**src/rtl/latency_pipe.sv**
```systemverilog
// Fixed-depth shift pipeline of valid + payload that delays accepted
// operand vectors so they line up with the adder's registered outputs.
module latency_pipe #(
  parameter int DEPTH = 2,
  parameter int PW    = 17
) (
  input  logic          clk,
  input  logic          reset,
  input  logic          clear,
  input  logic          push_valid,
  input  logic [PW-1:0] push_data,
  output logic          tail_valid,
  output logic [PW-1:0] tail_data,
  output logic          any_valid
);

  logic [DEPTH-1:0] valid_q;
  logic [PW-1:0]    data_q [DEPTH];

  // Shift every stage by one each cycle; clear empties the whole pipe.
  always_ff @(posedge clk or posedge reset) begin
    if (reset) begin
      valid_q <= '0;
      for (int i = 0; i < DEPTH; i++) data_q[i] <= '0;
    end else if (clear) begin
      valid_q <= '0;
      for (int i = 0; i < DEPTH; i++) data_q[i] <= '0;
    end else begin
      valid_q[0] <= push_valid;
      data_q[0]  <= push_data;
      for (int i = 1; i < DEPTH; i++) begin
        valid_q[i] <= valid_q[i-1];
        data_q[i]  <= data_q[i-1];
      end
    end
  end

  assign tail_valid = valid_q[DEPTH-1];
  assign tail_data  = data_q[DEPTH-1];

  // any_valid looks only at stages ahead of the tail: the tail entry is
  // compared this cycle, so once nothing is behind it the pipe is drained.
  generate
    if (DEPTH == 1) begin : g_single
      assign any_valid = 1'b0;
    end else begin : g_multi
      assign any_valid = |valid_q[DEPTH-2:0];
    end
  endgenerate

endmodule

```
**config.mk**
```make
export PLATFORM = asap7
export DESIGN_NAME = latency_pipe
export DESIGN_NICKNAME = d
export VERILOG_FILES = /design/src/rtl/latency_pipe.sv
export SDC_FILE = /design/constraint.sdc
export NUM_CORES = 1
export LEC_CHECK = 0
export BUFFER_PORTS_ARGS = -buffer_cell BUFx4_ASAP7_75t_R
export CAP_MARGIN = 10
export CORE_UTILIZATION = 30
export CORNER = BC
export CTS_BUF_LIST = BUFx8_ASAP7_75t_R
export DETAILED_ROUTE_END_ITERATION = 10
export HOLD_SLACK_MARGIN = 8.0
export PLACE_DENSITY = 0.53
export SKIP_LAST_GASP = 1
export SLEW_MARGIN = 40
export SYNTH_ARGS = -nofsm -noshare
export SYNTH_HDL_FRONTEND = slang
export SYNTH_SLANG_ARGS = --single-unit
```
**constraint.sdc**
```tcl
# times in ps, capacitances in fF
create_clock -name clk -period 120 [get_ports clk]
set_clock_uncertainty 20 [all_clocks]
set_input_delay 12 -clock clk [delete_from_list [all_inputs] [get_ports clk]]
set_output_delay 12 -clock clk [all_outputs]
set_load 10 [all_outputs]
```
==> results.cfg <==
[run_status]
status = finished, violations left
violations = setup timing

[layout]
fin_util = 0.485
final_design_area_no_fill_um2 = 32.2
drive_gt1_frac = 0.536
n_antenna_cell = 0
n_fill_cell = 340
final_net_count = 260
area_delta_synth_final_pct = 58.4

[routing]
ant_nets = 0
routed_wl_um = 261
drt_pass1_iterations = 2
post_drt_wl_per_cell_um = 0.879
drt_iter0_drc = 12
via_per_inst = 3.97
via_count = 1178
drc = 0

[logic_synthesis]
ys_top_cells_by_count = DFFASRHQNx1 (36), INVx1 (20), NOR2x1 (18)
syn_inst = 114
synth_ff_type = DFFASRHQNx1
yosysMostFrequentCell = DFFASRHQNx1
async_flop_share = 1.00
ys_seq_area_frac = 0.670
yosysTopAreaCellShare = 0.670
syn-cell-area_um2 = 20.4
post_synth_num_cell_types = 10
synth_area_leaders = DFFASRHQNx1 (67%), NOR2x1 (7.7%), AND2x4 (7.2%)
synth_warnings = 1
synth_seq_cells = 36
yosysTopAreaCell = DFFASRHQNx1
syn_area_per_cell_um2 = 0.179

[floorplan]
io-pin-count = 40
die_h_um = 10.2
die_area_um2 = 105
rows = 30
core_area_um2 = 66.5
initial_core_util = 0.306
fp.dieW_um = 10.2

[sta]
setup_viol = 19
grt_setup_unrepaired = true
fin_crit_ps = 138
slew_headroom = 0.865
fin_crit_sh = 1.15
worst_slew_pin_slew_ps = 43.2
slew_viol_final = 0
hold_violations = 0
fin_ws_ps = -18.4
fmax_mhz = 7230

[power]
power.density_nw_per_um2 = 26100
clock_power_share = 0.378
power_switching_uw = 229
p_sw_frac = 0.272
p_leak_nw = 16.0
combPwrFrac = 0.228
power_frac_seq = 0.394
p_int_uw = 611
max-vdd-ir-drop_mv = 5.32

[clock_network]
cts.clk_slew.worst_paths_ps = 10
clock_latency_ps = 35
htreeDepth = 2
cts_tree = built
cts_root_buf = BUFx8
cts_buffers = 5
clockBufferDepth = 2
cts_sinks = 36

[min_path]
hold_depth = 5
hp-class = input pin to flip-flop

[place]
placed_area_um2 = 26.0
portBuffers = 39
dpl.hpwl_um = 212
place_congestion = 0.484

[grt]
grt.total_usage = 0.0384
grt_overflow = 0
grt_max_degree = 37
grt_pass1_wl_um = 498
grt_pass1_vias = 1290

[critical_path]
r2r_cells = 2
required_ps = 88
worstPathMaxFanout = 2
arrival_ps = 106
path_class = flip-flop to primary output
r2r_slack_ps = 20
worstSetupEndpointType = primary output
startpoint_type = flip-flop

[run]
cap_violations = 0
sequential cells by signal, summed over array words and instances, names as in the netlist:
| register | count |
|---|---|
| valid_q | 2 |
| tail_data | 17 |
| data_q | 17 |
power groups by stage:
stage	logic, mW	clock network, mW	registers, mW
6_report	0.192	0.317	0.331
5_1_grt	0.200	0.337	0.332
4_1_cts	0.191	0.323	0.331
3_5_place_dp	0.139	0	0.337
3_3_place_gp	0.138	0	0.337
2_1_floorplan	0.107	0	0.336
placed cells by master, fill, tap and decap left out, drive strengths merged:
master and count:
BUF 108, DFFASRHQN 36, AND2 18, TIEHI 36
INV 21, NOR2 18
metrics by stage:
step	power (mW)	hold WS, ps	worst slack, ps	std cells	setup TNS (ps)
2_1_floorplan	0.443	-7.55	12.6	149	0
4_1_cts	0.845	8.04	-19.8	295	-258
3_3_place_gp	0.475	10.3	12.3	230	0
6_report	0.840	8.38	-18.4	297	-242
3_5_place_dp	0.476	10.3	11.1	230	0
5_1_grt	0.869	8.10	-23.1	297	-317
worst max-delay path, stage by stage (launching register included):
cell and delay (ps):
DFFASRHQNx1 42, INVx1 11, BUFx6f 17
layer usage:
layer	wire (µm)	up-vias	GRT usage
M1	-	510	-
M2	89	586	0.0656
M3	126	54	0.0755
M4	22	28	0.0200
M5	23	0	0.0292
M6	0	0	0
M7	0	-	0
final cells by class:
class                   count  area (µm²)  share of cell area
flip-flops and latches     36        13.6               0.423
repair buffers            103        9.64               0.299
clock buffers               5       0.875              0.0271
well taps                  60        1.75              0.0543
multi-input cells          36        3.73               0.116
inverters                  21        1.02              0.0317
tie cells                  36        1.57              0.0488
cell families after synthesis:
kind of cell  after synthesis  share of synthesized area
buf+inv                    41                      0.144
flops                      36                      0.670
simple gates               36                      0.183
other cells                 1                    0.00215
final timing paths:
path                                   start             to
worst max-delay path              valid_q[0]      any_valid
worst min-delay path            push_data[6]     data_q[23]
worst min register to register    data_q[31]  tail_data[14]
max in group asynchronous              reset     data_q[31]
worst max register to register    valid_q[0]     valid_q[1]
min in group asynchronous              reset   tail_data[3]
repair_timing:
action | in CTS | in global routing
resized for setup | 38 | 0
cloned | 0 | 0
hold endpoints to repair | 72 | 2
setup buffers | 1 | 0
hold buffers | 59 | 2
setup endpoints to repair | 19 | 19
No activity file was read; power rests on OpenSTA's default activity.
